--- config.mk ---
export PLATFORM = ihp-sg13g2
export DESIGN_NAME = irq_ctrl_flat
export DESIGN_NICKNAME = d
export VERILOG_FILES = /design/src/rtl/irq_ctrl_if.sv /design/src/rtl/irq_ctrl.sv /design/src/flat_wrapper.sv
export SDC_FILE = /design/constraint.sdc
export NUM_CORES = 1
export LEC_CHECK = 0
export BUFFER_PORTS_ARGS = -buffer_cell sg13g2_buf_2
export CELL_PAD_IN_SITES_DETAIL_PLACEMENT = 0
export CELL_PAD_IN_SITES_GLOBAL_PLACEMENT = 1
export CORE_MARGIN = 20
export CORE_UTILIZATION = 40
export CTS_BUF_LIST = sg13g2_buf_4
export DETAILED_ROUTE_END_ITERATION = 7
export GPL_ROUTABILITY_DRIVEN = 0
export PLACE_DENSITY = 0.9
export SLEW_MARGIN = 20
export SYNTH_ARGS = -nofsm -noshare
export SYNTH_HDL_FRONTEND = slang
export SYNTH_SLANG_ARGS = --single-unit
--- constraint.sdc ---
create_clock -name clk -period 5.3 [get_ports clk]
set_clock_uncertainty 0.2 [all_clocks]
set_input_delay 0.53 -clock clk [delete_from_list [all_inputs] [get_ports clk]]
set_output_delay 0.53 -clock clk [all_outputs]
set_load 0.1 [all_outputs]
--- src/rtl/irq_ctrl_if.sv ---
// Register access bus between a CPU-side master and the interrupt controller.
// Single-cycle request pulse; the slave acks one cycle later with read data.
interface irq_ctrl_if;
  logic        reg_req;
  logic        reg_we;
  logic [7:0]  reg_addr;
  logic [31:0] reg_wdata;
  logic [31:0] reg_rdata;
  logic        reg_ack;

  modport master (
    output reg_req, reg_we, reg_addr, reg_wdata,
    input  reg_rdata, reg_ack
  );

  modport slave (
    input  reg_req, reg_we, reg_addr, reg_wdata,
    output reg_rdata, reg_ack
  );
endinterface

--- src/rtl/irq_ctrl.sv ---
// Level-sensitive interrupt controller: per-source gateway, enable, priority and threshold onto one CPU irq.
// Register port acks one cycle after an accepted request; a request arriving during an ack cycle is dropped.
module irq_ctrl #(
  parameter int NSRC   = 4,
  parameter int PRIO_W = 3
) (
  input  logic            clk,
  input  logic            rst,
  input  logic [NSRC-1:0] src_irq,
  irq_ctrl_if.slave       bus,
  output logic            irq_out,
  output logic [5:0]      claim_id
);

  localparam logic [5:0] W_ENABLE    = 6'd0;
  localparam logic [5:0] W_PENDING   = 6'd1;
  localparam logic [5:0] W_THRESHOLD = 6'd2;
  localparam logic [5:0] W_CLAIM     = 6'd3;
  localparam int         W_PRIO0     = 4;

  logic [NSRC-1:0]   enable_q, enable_d;
  logic [NSRC-1:0]   pending_q, pending_d;
  logic [NSRC-1:0]   inservice_q, inservice_d;
  logic [PRIO_W-1:0] threshold_q, threshold_d;
  logic [PRIO_W-1:0] prio_q [NSRC];
  logic [PRIO_W-1:0] prio_d [NSRC];
  logic              ack_q, ack_d;
  logic              irq_q, irq_d;
  logic [31:0]       rdata_q, rdata_d;

  logic              accept;
  logic              wr_en;
  logic              rd_en;
  logic [5:0]        word;
  logic [5:0]        win_id;
  logic [PRIO_W-1:0] win_prio;
  logic [31:0]       rd_word;
  logic              unused_bits;

  // A request coinciding with our own ack is silently dropped.
  assign accept      = bus.reg_req & ~ack_q;
  assign wr_en       = accept & bus.reg_we;
  assign rd_en       = accept & ~bus.reg_we;
  assign word        = bus.reg_addr[7:2];
  assign unused_bits = ^{bus.reg_addr[1:0], bus.reg_wdata};

  // Strict '>' against the running best keeps ties on the lowest index.
  always_comb begin
    win_id   = '0;
    win_prio = '0;
    for (int i = 0; i < NSRC; i++) begin
      if (pending_q[i] && enable_q[i] && (prio_q[i] > threshold_q) && (prio_q[i] > win_prio)) begin
        win_id   = 6'(i + 1);
        win_prio = prio_q[i];
      end
    end
  end

  always_comb begin
    rd_word = '0;
    case (word)
      W_ENABLE:    rd_word = 32'(enable_q);
      W_PENDING:   rd_word = 32'(pending_q);
      W_THRESHOLD: rd_word = 32'(threshold_q);
      W_CLAIM:     rd_word = 32'(win_id);
      default:     ;
    endcase
    for (int i = 0; i < NSRC; i++) begin
      if (word == 6'(W_PRIO0 + i)) rd_word = 32'(prio_q[i]);
    end
  end

  always_comb begin
    enable_d    = enable_q;
    threshold_d = threshold_q;
    prio_d      = prio_q;
    inservice_d = inservice_q;
    pending_d   = pending_q | (src_irq & ~inservice_q);

    if (wr_en) begin
      case (word)
        W_ENABLE:    enable_d    = bus.reg_wdata[NSRC-1:0];
        W_THRESHOLD: threshold_d = bus.reg_wdata[PRIO_W-1:0];
        W_CLAIM: begin
          for (int i = 0; i < NSRC; i++) begin
            if ((bus.reg_wdata[5:0] == 6'(i + 1)) && inservice_q[i]) inservice_d[i] = 1'b0;
          end
        end
        default: ;
      endcase
      for (int i = 0; i < NSRC; i++) begin
        if (word == 6'(W_PRIO0 + i)) prio_d[i] = bus.reg_wdata[PRIO_W-1:0];
      end
    end

    // Claim overrides a same-cycle gateway set on the claimed source.
    if (rd_en && (word == W_CLAIM)) begin
      for (int i = 0; i < NSRC; i++) begin
        if (win_id == 6'(i + 1)) begin
          pending_d[i]   = 1'b0;
          inservice_d[i] = 1'b1;
        end
      end
    end

    ack_d   = accept;
    rdata_d = rd_en ? rd_word : '0;
    irq_d   = (win_id != '0);
  end

  always_ff @(posedge clk or posedge rst) begin
    if (rst) begin
      enable_q    <= '0;
      pending_q   <= '0;
      inservice_q <= '0;
      threshold_q <= '0;
      for (int i = 0; i < NSRC; i++) prio_q[i] <= '0;
      ack_q       <= 1'b0;
      irq_q       <= 1'b0;
      rdata_q     <= '0;
    end else begin
      enable_q    <= enable_d;
      pending_q   <= pending_d;
      inservice_q <= inservice_d;
      threshold_q <= threshold_d;
      prio_q      <= prio_d;
      ack_q       <= ack_d;
      irq_q       <= irq_d;
      rdata_q     <= rdata_d;
    end
  end

  assign bus.reg_ack   = ack_q;
  assign bus.reg_rdata = rdata_q;
  assign irq_out       = irq_q;
  assign claim_id      = win_id;

endmodule

--- src/flat_wrapper.sv ---
// flat-port wrapper written by rule: the top's interface ports become plain ports
module irq_ctrl_flat 
#(
  parameter int NSRC   = 4,
  parameter int PRIO_W = 3
)
  (clk, rst, src_irq, irq_out, claim_id, bus_reg_req, bus_reg_we, bus_reg_addr, bus_reg_wdata, bus_reg_rdata, bus_reg_ack);
  irq_ctrl_if bus_i ();
  input  logic clk;
  input  logic rst;
  input  logic [NSRC-1:0] src_irq;
  output logic irq_out;
  output logic [5:0] claim_id;
  input wire logic [$bits(bus_i.reg_req)-1:0] bus_reg_req;
  input wire logic [$bits(bus_i.reg_we)-1:0] bus_reg_we;
  input wire logic [$bits(bus_i.reg_addr)-1:0] bus_reg_addr;
  input wire logic [$bits(bus_i.reg_wdata)-1:0] bus_reg_wdata;
  output wire logic [$bits(bus_i.reg_rdata)-1:0] bus_reg_rdata;
  output wire logic [$bits(bus_i.reg_ack)-1:0] bus_reg_ack;
  assign bus_i.reg_req = bus_reg_req;
  assign bus_i.reg_we = bus_reg_we;
  assign bus_i.reg_addr = bus_reg_addr;
  assign bus_i.reg_wdata = bus_reg_wdata;
  assign bus_reg_rdata = bus_i.reg_rdata;
  assign bus_reg_ack = bus_i.reg_ack;
  irq_ctrl #(.NSRC(NSRC), .PRIO_W(PRIO_W)) u_core (.clk(clk), .rst(rst), .src_irq(src_irq), .bus(bus_i), .irq_out(irq_out), .claim_id(claim_id));
endmodule
### Yosys cells after proc, flatten, opt, wreduce, memory -nomap -nowiden

Index checks and enable logic that the tools add are counted.

| cells by class | value |
|---|---|
| reductions and logical operators | 25 |
| bitwise logic cells | 8 |
| multiplexer cells | 29 |
| $lt $le $gt $ge | 8 |
| equality and inequality tests | 15 |

Operators by type and width:

| kind | number |
|---|---|
| two-way mux 4 bit | 9 |
| equality test 6 x 3 -> 1 bit (second input constant) | 5 |
| equality test 6 x 2 -> 1 bit (second input constant) | 4 |
| greater-than comparator 3 bit | 7 |
| logical AND 1 bit | 17 |
| case mux 4 bit (4 select lines) | 1 |
| two-way mux 1 bit | 13 |
| equality test 6 x 1 -> 1 bit (second input constant) | 2 |
| two-way mux 3 bit | 4 |
| AND reduction 2 bit | 6 |
| equality test 3 x 2 -> 1 bit (second input constant) | 2 |
| zero test 6 bit | 1 |
| nonzero test 6 bit | 1 |
| bitwise AND 4 bit | 1 |
| two-way mux 2 bit | 2 |
| inverter 4 bit | 1 |
| bitwise OR 4 bit | 1 |
| bitwise AND 1 bit | 3 |
| equality test 3 x 1 -> 1 bit (second input constant) | 1 |
| equality test 3 bit (second input constant) | 1 |
| greater-than comparator 3 x 1 -> 1 bit (second input constant) | 1 |
| inverter 1 bit | 2 |

| storage, ports and cells | value |
|---|---|
| word-level logic and storage cells | 96 |
| register bits after elaboration | 61 |
| output and inout bits | 40 |

### Depth between registers and ports, before layout

Gate-level depths: netlist of the first run.

| logic depth | value |
|---|---|
| depth in word-level cells | 19 |
| mapped depth | 12 |
| gate-level depth less buffers | 11 |

### Worst setup path after synthesis of the first run

Ideal clock, no wire load.

| timing path | value |
|---|---|
| path kind | reg-to-output |
| start | register u_core.threshold_q[2] |
| end | output port claim_id[1] |
| data arrival time | 2.236 ns |
| path slack | 2.334 ns |
| cell stages (with the launch flop) | 13 |
| required time | 4.570 ns |
| cells stage by stage | dfrbpq_1 inv_8 a221oi_1 or3_1 buf_4 a221oi_1 a221oi_1 a21oi_1 and4_1 mux2_1 nand2_2 inv_4 nor2_1 |

| on the way | value |
|---|---|
| word-level cells in the longest chain between the ends | 13 |
| elaborated cells on any way between the ends | 21 |
| those cells by class | order compare (7); mux (6); reduce/logical (8) |

Ends and longest elaborated chain:

| what | line | source |
|---|---|---|
| start: declaration | irq_ctrl.sv:24 | `logic [PRIO_W-1:0] threshold_q, threshold_d;` |
| start signal: assignment | irq_ctrl.sv:125 | `threshold_q <= threshold_d;` |
| greater-than comparator 3 bit | irq_ctrl.sv:52 | `if (pending_q[i] && enable_q[i] && (prio_q[i] > threshold_q) && (prio_q[i] > win_prio)) begin` |
| logical AND 1 bit (2 in a row) | irq_ctrl.sv:52 |  |
| two-way mux 3 bit | irq_ctrl.sv:52 |  |
| greater-than comparator 3 bit | irq_ctrl.sv:52 |  |
| logical AND 1 bit | irq_ctrl.sv:52 |  |
| two-way mux 3 bit | irq_ctrl.sv:52 |  |
| greater-than comparator 3 bit | irq_ctrl.sv:52 |  |
| logical AND 1 bit | irq_ctrl.sv:52 |  |
| two-way mux 3 bit | irq_ctrl.sv:52 |  |
| greater-than comparator 3 bit | irq_ctrl.sv:52 |  |
| logical AND 1 bit | irq_ctrl.sv:52 |  |
| two-way mux 3 bit * | irq_ctrl.sv:52 |  |
| end: declaration | flat_wrapper.sv:13 | `output logic [5:0] claim_id;` |

Mark *: on every way between the ends. The rest lies on a longest branch, timed or not.

### Worst setup path in the final report of the first run

| timing path | value |
|---|---|
| start | register u_core.threshold_q[1] |
| end | output port claim_id[1] |

The elaborated chain is that of the path after synthesis.

==> out/results.tsv, run 1 <==
stage	metric	value	unit
detailed_routing	vias post-DR	2171	
power_and_ir_drop	Max VDD drop	1.37	mV
worst_hold_path	Hold Crit Start	u_core.bus.reg_ack	
synth	Netlist cell types	34	
worst_setup_path	critical-path maximum fanout	8	
worst_setup_path	crit start category	flip-flop	
finish	fin nets	395	
global_route	grt ovf	0	
floorplan	total core area	10000	um^2
synth	Post-Syn Area per Cell	13.6	um^2
finish	Layout Utilization	0.458	
worst_setup_path	FF-to-FF path depth	10	
clock_network	CTS buffer count	9	
synth	most numerous cell in the Yosys netlist	buf_1	
floorplan	die area	20200	um^2
synth	largest family of logic cells by synthesized area	simple AND/OR/NAND/NOR gates	
power_and_ir_drop	overall power	0.598	mW
sta	pins over their fanout limit	0	
floorplan	Die X	142	um
power_and_ir_drop	PwrDens	131	nW/um^2
power_and_ir_drop	LEAKAGE	355	nW
detailed_routing	Metal4 routed WL	594	um
synth	simple logic cell fraction of the synthesized area	0.260	
synth	mapped cell area	4170	um^2
clock_network	Clock Pin Slew Worst Setup and Hold Paths	0.04	ns
clock_network	clock tree buffer depth	2	
worst_setup_path	Critical Path End Type	primary output	
worst_setup_path	r2r startpoint	u_core.threshold_q[1]	
floorplan	io pins	88	
place	Post-Place Setup Slack	2.38	ns
detailed_routing	first drt pass iteration count	4	
place	PortBufs	28	
place	Post-DP Area	4410	um^2
detailed_routing	DRT iter0 DRCs	147	
floorplan	effective utilization at floorplan	0.417	
floorplan	Tap Count	0	
synth	leading post-synthesis cells by cell area	dfrbpq_1 39%, o21ai_1 7.4%, buf_1 6.3%, nand2_1 4.9%, mux2_1 4.8%	
sta	final hold vios	0	
global_route	initial antenna violation count	0	
floorplan	Rows	26	
clock_network	Worst-Skew Late Latency	0.22	ns
worst_setup_path	Worst R2R End	u_core.inservice_q[1]	
detailed_routing	wl on Metal2	4430	um
detailed_routing	Vias/cell	6.17	
detailed_routing	Post-Route WL	9000	um
synth	XOR/XNOR Fraction of Synth Area	0	
detailed_routing	Metal3 wire length	3910	um
synth	Seq cells post-synth	33	
finish	Syn-to-layout area delta	9.74	%
sta	post-layout min period	3.18	ns
floorplan	die height	142	um
outcome	status	complete, no violations	
synth	multiplexer share of the synthesized area	0.0479	
synth	top cell type's share of synthesized area	0.388	
detailed_routing	Final ANT Viol Nets	0	
synth	synth warn	1	
worst_setup_path	arrival time at the worst endpoint	2.45	ns
place	Post-DP HPWL	7230	um
finish	share of cells above drive strength 1	0.128	
synth	synth cell count leaders	36 x buf_1, 34 x o21ai_1, 33 x dfrbpq_1, 28 x nand2_1	
clock_network	total setup buffers inserted after CTS	0	
sta	final worst-path cycle share	0.601	
synth	cell count after synthesis	307	
worst_hold_path	hold-critical path depth	1	
run	max-cap violations	0	
sta	fin worst setup slack	2.12	ns
detailed_routing	DRC Markers	0	
global_route	largest net degree at the start of global routing	9	
synth	Yosys top cell by area	dfrbpq_1	
clock_network	CTS tree	done	
clock_network	CTS Sinks	33	
finish	design area	4580	um^2
synth	complex-gate fraction of the synthesized area	0.197	
clock_network	CTS HTree Levels	3	
global_route	vias in the first global route	2079	
global_route	first-pass GRT wire length	13900	um
finish	n_diodes	0	
synth	Seq/Total Area, Yosys	0.388	
global_route	Overall Global Routing Usage	0.0633	
worst_setup_path	r2r setup slk	2.90	ns
worst_setup_path	crit path kind	flip-flop to primary output	
synth	Most used DFF post-synth	dfrbpq_1	
worst_setup_path	Critical Path RT	4.57	ns
worst_hold_path	hold crit path type	flip-flop to flip-flop	
worst_hold_path	hold endpoint	u_core.bus.reg_ack	
clock_network	Root Buffer	buf_4	
clock_network	CTS resizes	0	
sta	Setup-failing EPs final	0	
sta	Setup Total Neg Slack	0	ns
sta	Max-Slew Margin vs Limit	0.794	
sta	Least-Margin Pin Slew	0.516	ns
sta	FMAX	314	MHz
sta	RSZ-0062 raised after global routing	no	
clock_network	Hold Buf Count CTS	0	
sta	max-slew violations	0	
detailed_routing	Routed WL per cell	25.6	um
## registers in the layout, summed over array words and instances (netlist names)
signal / cells
u_core.bus.reg_ack: 1
u_core.bus.reg_rdata: 4
u_core.enable_q: 4
u_core.inservice_q: 4
u_core.irq_out: 1
u_core.pending_q: 4
u_core.prio_q: 12
u_core.threshold_q: 3
## placed cells by master, fill, tap and decap left out, types with 2 or more instances in the layout
master and count:
a21o_1 6, a21oi_1 20, a221oi_1 10, a22oi_1 9, and2_1 9, and3_1 3
buf_1 11, buf_2 28, buf_4 9, dfrbpq_1 33, inv_1 22, inv_2 2
mux2_1 11, nand2_1 28, nand2b_1 11, nand3_1 12, nand3b_1 4, nor2_1 20
nor2b_1 14, nor3_1 11, nor4_1 2, o21ai_1 34, or2_1 2, tielo 31
## final cells by class
cell class                 count  area, um^2
tie                           31         225
sequential                    33        1620
fill                         628        5420
clock buffer                   9         131
multi-input combinational    214        2110
clock inverter                 7        38.1
timing repair buffer          39         334
inverter                      19         125
## worst max path at each step
stage | from | to | slack (ns) | cells past startpoint
final | u_core.threshold_q[1] | claim_id[1] | 2.12 | 12
after detailed placement | u_core.threshold_q[1] | claim_id[1] | 2.38 | 12
after global placement | u_core.threshold_q[1] | claim_id[1] | 2.39 | 12
after CTS | u_core.threshold_q[1] | claim_id[1] | 2.11 | 12
after floorplan | u_core.threshold_q[2] | claim_id[1] | 2.33 | 12
after global routing | u_core.threshold_q[1] | claim_id[1] | 1.88 | 12
## through the flow
step                std cells  hold WS (ns)
finish                    352        0.0886
detailed placement        336        0.0694
global route              352         0.102
floorplan                 337        0.0625
global placement          336        0.0682
CTS                       352        0.0895
## kinds of logic (layout without fill, tap and decap cells)
group	after synthesis	count (layout)
compound gates	80	80
mux	11	11
flops	33	33
buf+inv	59	74
other cells	1	31
simple gates	123	123
## where the power goes
part	internal, mW	switching, mW	total [mW]
registers	0.341	0.0133	0.354
clock network	0.0661	0.0622	0.129
logic	0.0274	0.0875	0.115
total	0.435	0.163	0.598
## metal layers
| layer | part of all wire | global-route usage |
|---|---|---|
| Metal3 | 0.43 | 0.0991 |
| Metal4 | 0.066 | 0.00117 |
| Metal2 | 0.49 | 0.161 |
| Metal5 | 0.0072 | 0 |
## critical path, stage by stage, from the launching register on
cell and delay, ns:
dfrbpq_1 0.26, inv_2 0.10, a22oi_1 0.10, a221oi_1 0.47, mux2_1 0.26, o21ai_1 0.11
nand4_1 0.16, nand3_1 0.11, mux2_1 0.18, nand2_2 0.11, inv_4 0.06, nor2_1 0.07
buf_2 0.23
No activity file was read; power rests on OpenSTA's default activity.
==> run 2: changes to the inputs <==
==> constraint.sdc (replaced) <==
create_clock -name clk -period 3.3 [get_ports clk]
set_clock_uncertainty 0.2 [all_clocks]
set_input_delay 0.33 -clock clk [delete_from_list [all_inputs] [get_ports clk]]
set_output_delay 0.33 -clock clk [all_outputs]
set_load 0.1 [all_outputs]
==> run 2 against run 1 <==
Compared with the run above:
- core utilization unchanged
- power increased by 61%
- largest power group unchanged
- clock-buffer cell count unchanged
- via count decreased by 0.51%
- setup slack got worse by 1.8 ns
- register-to-register slack got worse by 2.0 ns
- critical endpoint unchanged
- critical path type unchanged
- combinational power increased by 61%
- flip-flop and latch count unchanged
- first-iteration DRC count decreased by 22%
- sequential share of layout area unchanged
==> out/results.tsv, run 2 (same netlist as run 1, synthesis figures left out) <==
stage	metric	value	unit
outcome	status	complete, no violations	
global_route	vias in the first global route	2220	
clock_network	Hold Buf Count CTS	0	
finish	n_diodes	0	
sta	FMAX	335	MHz
worst_setup_path	crit path kind	flip-flop to primary output	
floorplan	io pins	88	
sta	final hold vios	0	
worst_setup_path	Critical Path End Type	primary output	
sta	Setup-failing EPs final	0	
clock_network	clock tree buffer depth	2	
floorplan	Tap Count	0	
finish	commonest non-fill, non-tap cells in the layout	34 x o21ai_1, 33 x dfrbpq_1, 31 x tielo, 28 x nand2_1, 28 x buf_2	
sta	post-layout min period	2.98	ns
sta	Max-Slew Margin vs Limit	0.797	
worst_setup_path	crit start category	flip-flop	
sta	Setup Total Neg Slack	0	ns
power_and_ir_drop	Clk network pwr share	0.216	
global_route	grt ovf	0	
clock_network	CTS Sinks	33	
power_and_ir_drop	Switch Pwr	0.265	mW
finish	Layout Utilization	0.458	
finish	fin nets	395	
clock_network	CTS resizes	0	
detailed_routing	Final ANT Viol Nets	0	
detailed_routing	Vias/cell	6.14	
floorplan	Die X	142	um
worst_setup_path	crit path cell chain	inv_2 > o21ai_1 > a221oi_1 > mux2_1 > o21ai_1 > nand4_1 > nand3_1 > mux2_1 > nand2_2 > inv_4 > nor2_1 > buf_2	
floorplan	die height	142	um
sta	Least-Margin Pin Slew	0.509	ns
finish	max FFs per register	12	
sta	max-slew violations	0	
floorplan	Rows	26	
clock_network	Clock Pin Slew Worst Setup and Hold Paths	0.04	ns
run	max-cap violations	0	
sta	final hold slack	0.0838	ns
power_and_ir_drop	Logic pwr share	0.192	
floorplan	effective utilization at floorplan	0.417	
finish	share of cells above drive strength 1	0.128	
clock_network	CTS tree	done	
worst_hold_path	Hold Crit Start	u_core.bus.reg_ack	
clock_network	CTS HTree Levels	3	
global_route	largest net degree at the start of global routing	9	
worst_setup_path	Top Family by Delay on Critical Path	compound AO/OA/AOI/OAI gates	
global_route	first-pass GRT wire length	14300	um
power_and_ir_drop	internal power	0.698	mW
worst_setup_path	r2r setup slk	0.91	ns
power_and_ir_drop	Max VDD drop	1.48	mV
global_route	initial antenna violation count	0	
floorplan	total core area	10000	um^2
detailed_routing	vias post-DR	2160	
clock_network	Worst-Skew Late Latency	0.22	ns
power_and_ir_drop	PwrDens	210	nW/um^2
finish	Largest Register	u_core.prio_q	
place	PortBufs	28	
sta	RSZ-0062 raised after global routing	no	
worst_hold_path	hold-critical path depth	1	
clock_network	total setup buffers inserted after CTS	0	
power_and_ir_drop	Switching Fraction	0.275	
worst_setup_path	FF-to-FF path depth	10	
worst_setup_path	Critical Path RT	2.77	ns
detailed_routing	DRC Markers	0	
worst_setup_path	Worst R2R End	u_core.inservice_q[1]	
worst_hold_path	hold endpoint	u_core.bus.reg_ack	
worst_setup_path	arrival time at the worst endpoint	2.45	ns
worst_setup_path	critical-path maximum fanout	8	
worst_setup_path	slowest cell on the critical path	a221oi_1	
floorplan	die area	20200	um^2
global_route	Overall Global Routing Usage	0.0645	
sta	pins over their fanout limit	0	
finish	most common cell after layout, fill and taps aside	o21ai_1	
detailed_routing	DRT iter0 DRCs	115	
worst_setup_path	Critical Path Max Stage Delay	0.45	ns
clock_network	Root Buffer	buf_4	
detailed_routing	Routed WL per cell	25.8	um
detailed_routing	Post-Route WL	9090	um
worst_setup_path	Critical path buffers and inverters	3	
place	Post-DP HPWL	7280	um
worst_hold_path	hold crit path type	flip-flop to flip-flop	
power_and_ir_drop	Flop pwr share	0.591	
worst_setup_path	r2r startpoint	u_core.threshold_q[1]	
finish	Syn-to-layout area delta	9.74	%
power_and_ir_drop	LEAKAGE	350	nW
sta	final worst-path cycle share	0.904	
detailed_routing	first drt pass iteration count	4	
clock_network	CTS buffer count	9	
==> run 2: cell counts in the layout (fill, tap and decap cells not counted) <==
Identical to the previous run, type by type.
==> run 2: worst max path at each step <==
stage,cells past startpoint,startpoint,endpoint,slack (ns)
CTS,12,u_core.threshold_q[1],claim_id[1],0.32
global route,12,u_core.threshold_q[1],claim_id[1],0.06
floorplan,12,u_core.threshold_q[2],claim_id[1],0.53
detailed placement,12,u_core.threshold_q[1],claim_id[1],0.58
global placement,12,u_core.threshold_q[1],claim_id[1],0.59
finish,12,u_core.threshold_q[1],claim_id[1],0.32
==> run 2: power groups by stage <==
| stage | Clock, mW | Sequential (mW) | Combinational, mW |
|---|---|---|---|
| 6_report | 0.208 | 0.570 | 0.185 |
| 5_1_grt | 0.227 | 0.571 | 0.200 |
| 4_1_cts | 0.213 | 0.569 | 0.183 |
| 3_5_place_dp | 0 | 0.575 | 0.182 |
| 3_3_place_gp | 0 | 0.575 | 0.180 |
| 2_1_floorplan | 0 | 0.574 | 0.152 |
==> run 2: final cells by class <==
type / instances / area [um^2]
Fill cell: 642 / 5420
Multi-Input combinational cell: 214 / 2110
Sequential cell: 33 / 1620
Timing Repair Buffer: 39 / 334
Tie cell: 31 / 225
Clock buffer: 9 / 131
Inverter: 19 / 125
Clock inverter: 7 / 38.1
==> run 2: routing by layer <==
metal	track usage	share of wire	vias to the layer above	routed length, um
Metal1	-	-	1114	-
Metal2	0.160	0.52	999	4700
Metal3	0.102	0.44	47	4040
Metal4	0.00352	0.037	0	339
Metal5	0	0	-	0
==> run 2: metrics by stage <==
| stage | power (mW) | worst slack [ns] | cell area, um^2 | cells |
|---|---|---|---|---|
| 2_1_floorplan | 0.726 | 0.534 | 4390 | 337 |
| 3_3_place_gp | 0.755 | 0.587 | 4410 | 336 |
| 3_5_place_dp | 0.757 | 0.575 | 4410 | 336 |
| 4_1_cts | 0.964 | 0.321 | 4580 | 352 |
| 5_1_grt | 0.998 | 0.0605 | 4580 | 352 |
| 6_report | 0.963 | 0.316 | 4580 | 352 |
==> run 3: changes to the inputs <==
--- a/config.mk
+++ b/config.mk
@@ -9,11 +9,11 @@
 export CELL_PAD_IN_SITES_DETAIL_PLACEMENT = 0
 export CELL_PAD_IN_SITES_GLOBAL_PLACEMENT = 1
 export CORE_MARGIN = 20
-export CORE_UTILIZATION = 40
+export CORE_UTILIZATION = 36
 export CTS_BUF_LIST = sg13g2_buf_4
 export DETAILED_ROUTE_END_ITERATION = 7
 export GPL_ROUTABILITY_DRIVEN = 0
-export PLACE_DENSITY = 0.9
+export PLACE_DENSITY = 0.86
 export SLEW_MARGIN = 20
 export SYNTH_ARGS = -nofsm -noshare
 export SYNTH_HDL_FRONTEND = slang
==> constraint.sdc (replaced) <==
create_clock -name clk -period 2.7 [get_ports clk]
set_clock_uncertainty 0.2 [all_clocks]
set_input_delay 0.27 -clock clk [delete_from_list [all_inputs] [get_ports clk]]
set_output_delay 0.27 -clock clk [all_outputs]
set_load 0.1 [all_outputs]
==> run 3 against run 2 <==
Compared with the run above:
- sequential power grew 22%
- hold slack got worse by 0.058 ns
- combinational power grew 32%
- via count rose by 4.9%
- critical endpoint unchanged
- cell area grew 5.1%
- setup slack lost 0.15 ns
- first-iteration DRC count increased by 32%
- die area up 7.9%
- register-to-register slack worse by 0.39 ns
- largest cell class unchanged
- clock-buffer cell count unchanged
- clock power increased by 21%
- core utilization is 1.7 points lower
==> out/results.tsv, run 3 (same netlist as run 1, synthesis figures left out) <==
stage	metric	value	unit
sta	post-layout min period	2.54	ns
sta	pins over their fanout limit	0	
finish	share of cells above drive strength 1	0.147	
detailed_routing	DRC Markers	0	
finish	max FFs per register	12	
sta	final hold vios	0	
worst_hold_path	Hold Crit Start	bus_reg_wdata[1]	
power_and_ir_drop	PwrDens	247	nW/um^2
global_route	grt ovf	0	
finish	FILL cells	691	
sta	Setup Total Neg Slack	0	ns
worst_setup_path	slowest cell on the critical path	a221oi_1	
power_and_ir_drop	Max VDD drop	1.89	mV
finish	Post-Layout Cell Count	375	
global_route	first-pass GRT wire length	14600	um
worst_setup_path	Critical Path End Type	primary output	
run	max-cap violations	0	
global_route	largest net degree at the start of global routing	9	
global_route	Overall Global Routing Usage	0.0603	
place	PortBufs	28	
detailed_routing	Metal3 wire length	4140	um
sta	final worst-path cycle share	0.940	
detailed_routing	first drt pass iteration count	4	
detailed_routing	Final ANT Viol Nets	0	
sta	Least-Margin Pin Slew	0.372	ns
finish	fin nets	418	
power_and_ir_drop	Flop pwr share	0.584	
detailed_routing	Vias/cell	6.04	
clock_network	CTS buffer count	9	
clock_network	Clock Pin Slew Worst Setup and Hold Paths	0.04	ns
worst_hold_path	hold-critical path depth	3	
global_route	initial antenna violation count	0	
place	dpl cells	340	
floorplan	Tap Count	0	
floorplan	io pins	88	
clock_network	Hold Buf Count CTS	0	
global_route	vias in the first global route	2223	
worst_setup_path	crit path kind	flip-flop to primary output	
sta	Max-Slew Margin vs Limit	0.852	
place	Post-Place Setup Slack	0.0944	ns
finish	Syn-to-layout area delta	15.4	%
worst_setup_path	critical-path maximum fanout	7	
finish	n_diodes	0	
floorplan	effective utilization at floorplan	0.382	
sta	fin worst setup slack	0.162	ns
detailed_routing	Post-Route WL	9570	um
power_and_ir_drop	internal power	0.864	mW
power_and_ir_drop	Logic pwr share	0.206	
floorplan	Die X	148	um
floorplan	Rows	27	
power_and_ir_drop	overall power	1.19	mW
detailed_routing	wl on Metal2	5090	um
outcome	status	complete, no violations	
clock_network	CTS HTree Levels	3	
power_and_ir_drop	Clk network pwr share	0.211	
detailed_routing	Routed WL per cell	25.5	um
worst_setup_path	Critical Path RT	2.23	ns
floorplan	die area	21800	um^2
worst_setup_path	cell mode on critical path	buf_1	
worst_setup_path	Critical path buffers and inverters	4	
sta	FMAX	394	MHz
floorplan	total core area	10900	um^2
detailed_routing	vias post-DR	2265	
floorplan	die height	148	um
worst_setup_path	Critical Path Max Stage Delay	0.22	ns
place	Post-DP HPWL	7700	um
sta	Setup-failing EPs final	0	
finish	Layout Utilization	0.440	
worst_setup_path	CP startpoint	u_core.threshold_q[0]	
power_and_ir_drop	Switch Pwr	0.326	mW
detailed_routing	DRT iter0 DRCs	152	
worst_hold_path	hold crit path type	input pin to flip-flop	
power_and_ir_drop	Switching Fraction	0.273	
clock_network	Root Buffer	buf_4	
sta	max-slew violations	0	
finish	commonest non-fill, non-tap cells in the layout	34 x o21ai_1, 31 x tielo, 31 x buf_1	
worst_setup_path	r2r startpoint	u_core.threshold_q[2]	
clock_network	Worst-Skew Late Latency	0.22	ns
finish	most common cell after layout, fill and taps aside	o21ai_1	
clock_network	CTS tree	done	
finish	Largest Register	u_core.prio_q	
worst_setup_path	Crit path depth	14	
worst_setup_path	Top Family by Delay on Critical Path	simple AND/OR/NAND/NOR gates	
detailed_routing	Metal4 routed WL	338	um
clock_network	clock tree buffer depth	2	
worst_setup_path	arrival time at the worst endpoint	2.07	ns
worst_setup_path	crit path cell chain	buf_1 > nor2b_1 > o21ai_1 > a221oi_1 > buf_1 > and2_1 > a21o_1 > nand4_1 > nand3_1 > mux2_1 > nand2_2 > inv_4 > nor2_2 > buf_8	
worst_setup_path	crit start category	flip-flop	
clock_network	CTS Sinks	33	
worst_setup_path	FF-to-FF path depth	12	
power_and_ir_drop	LEAKAGE	399	nW
-- run 3: stage by stage --
stage                     hold slack (ns)  instance area (um^2)
after detailed placement           0.0739                  4440
after global placement             0.0715                  4440
after CTS                          0.0211                  4670
after global routing               0.0197                  4810
after floorplan                    0.0625                  4390
final                              0.0259                  4810
-- run 3: worst paths after layout --
path,to,slack (ns)
max in group asynchronous,u_core.prio_q[4],1.58
min reg2reg,u_core.bus.reg_ack,0.09
min in group asynchronous,u_core.bus.reg_rdata[3],0.19
max reg2reg,u_core.inservice_q[3],0.52
min,u_core.prio_q[1],0.03
max,claim_id[1],0.16
-- run 3: tightest hold or removal path: stages --
cell and delay (ns):
buf_2 0.07, nand2_1 0.04, o21ai_1 0.04
-- run 3: timing repair --
item,in CTS,in global routing
gates resized for setup,4,9
pin swaps,4,8
endpoints found under the hold margin,0,0
cloned,0,0
setup buffers,5,14
endpoints found under the setup margin,3,3
-- run 3: layout make-up --
| type | count | area, um^2 | share of cell area |
|---|---|---|---|
| multi-input combinational | 214 | 2120 | 0.440 |
| sequential | 33 | 1630 | 0.338 |
| timing repair buffer | 62 | 550 | 0.114 |
| tie | 31 | 225 | 0.0468 |
| clock buffer | 9 | 131 | 0.0271 |
| inverter | 19 | 125 | 0.0260 |
| clock inverter | 7 | 38.1 | 0.00792 |
-- run 3: layer usage --
layer / vias to the layer above / track usage / part of all wire
Metal2: 1034 / 0.155 / 0.53
Metal1: 1162 / - / -
Metal5: - / 0 / 0.00010
Metal4: 2 / 0.000853 / 0.035
Metal3: 67 / 0.0934 / 0.43
-- run 3: power groups by stage --
| stage | registers (mW) | clock network [mW] | logic, mW |
|---|---|---|---|
| finish | 0.695 | 0.251 | 0.245 |
| global route | 0.698 | 0.275 | 0.262 |
| CTS | 0.695 | 0.253 | 0.232 |
| detailed placement | 0.702 | 0 | 0.227 |
| global placement | 0.702 | 0 | 0.224 |
| floorplan | 0.702 | 0 | 0.185 |
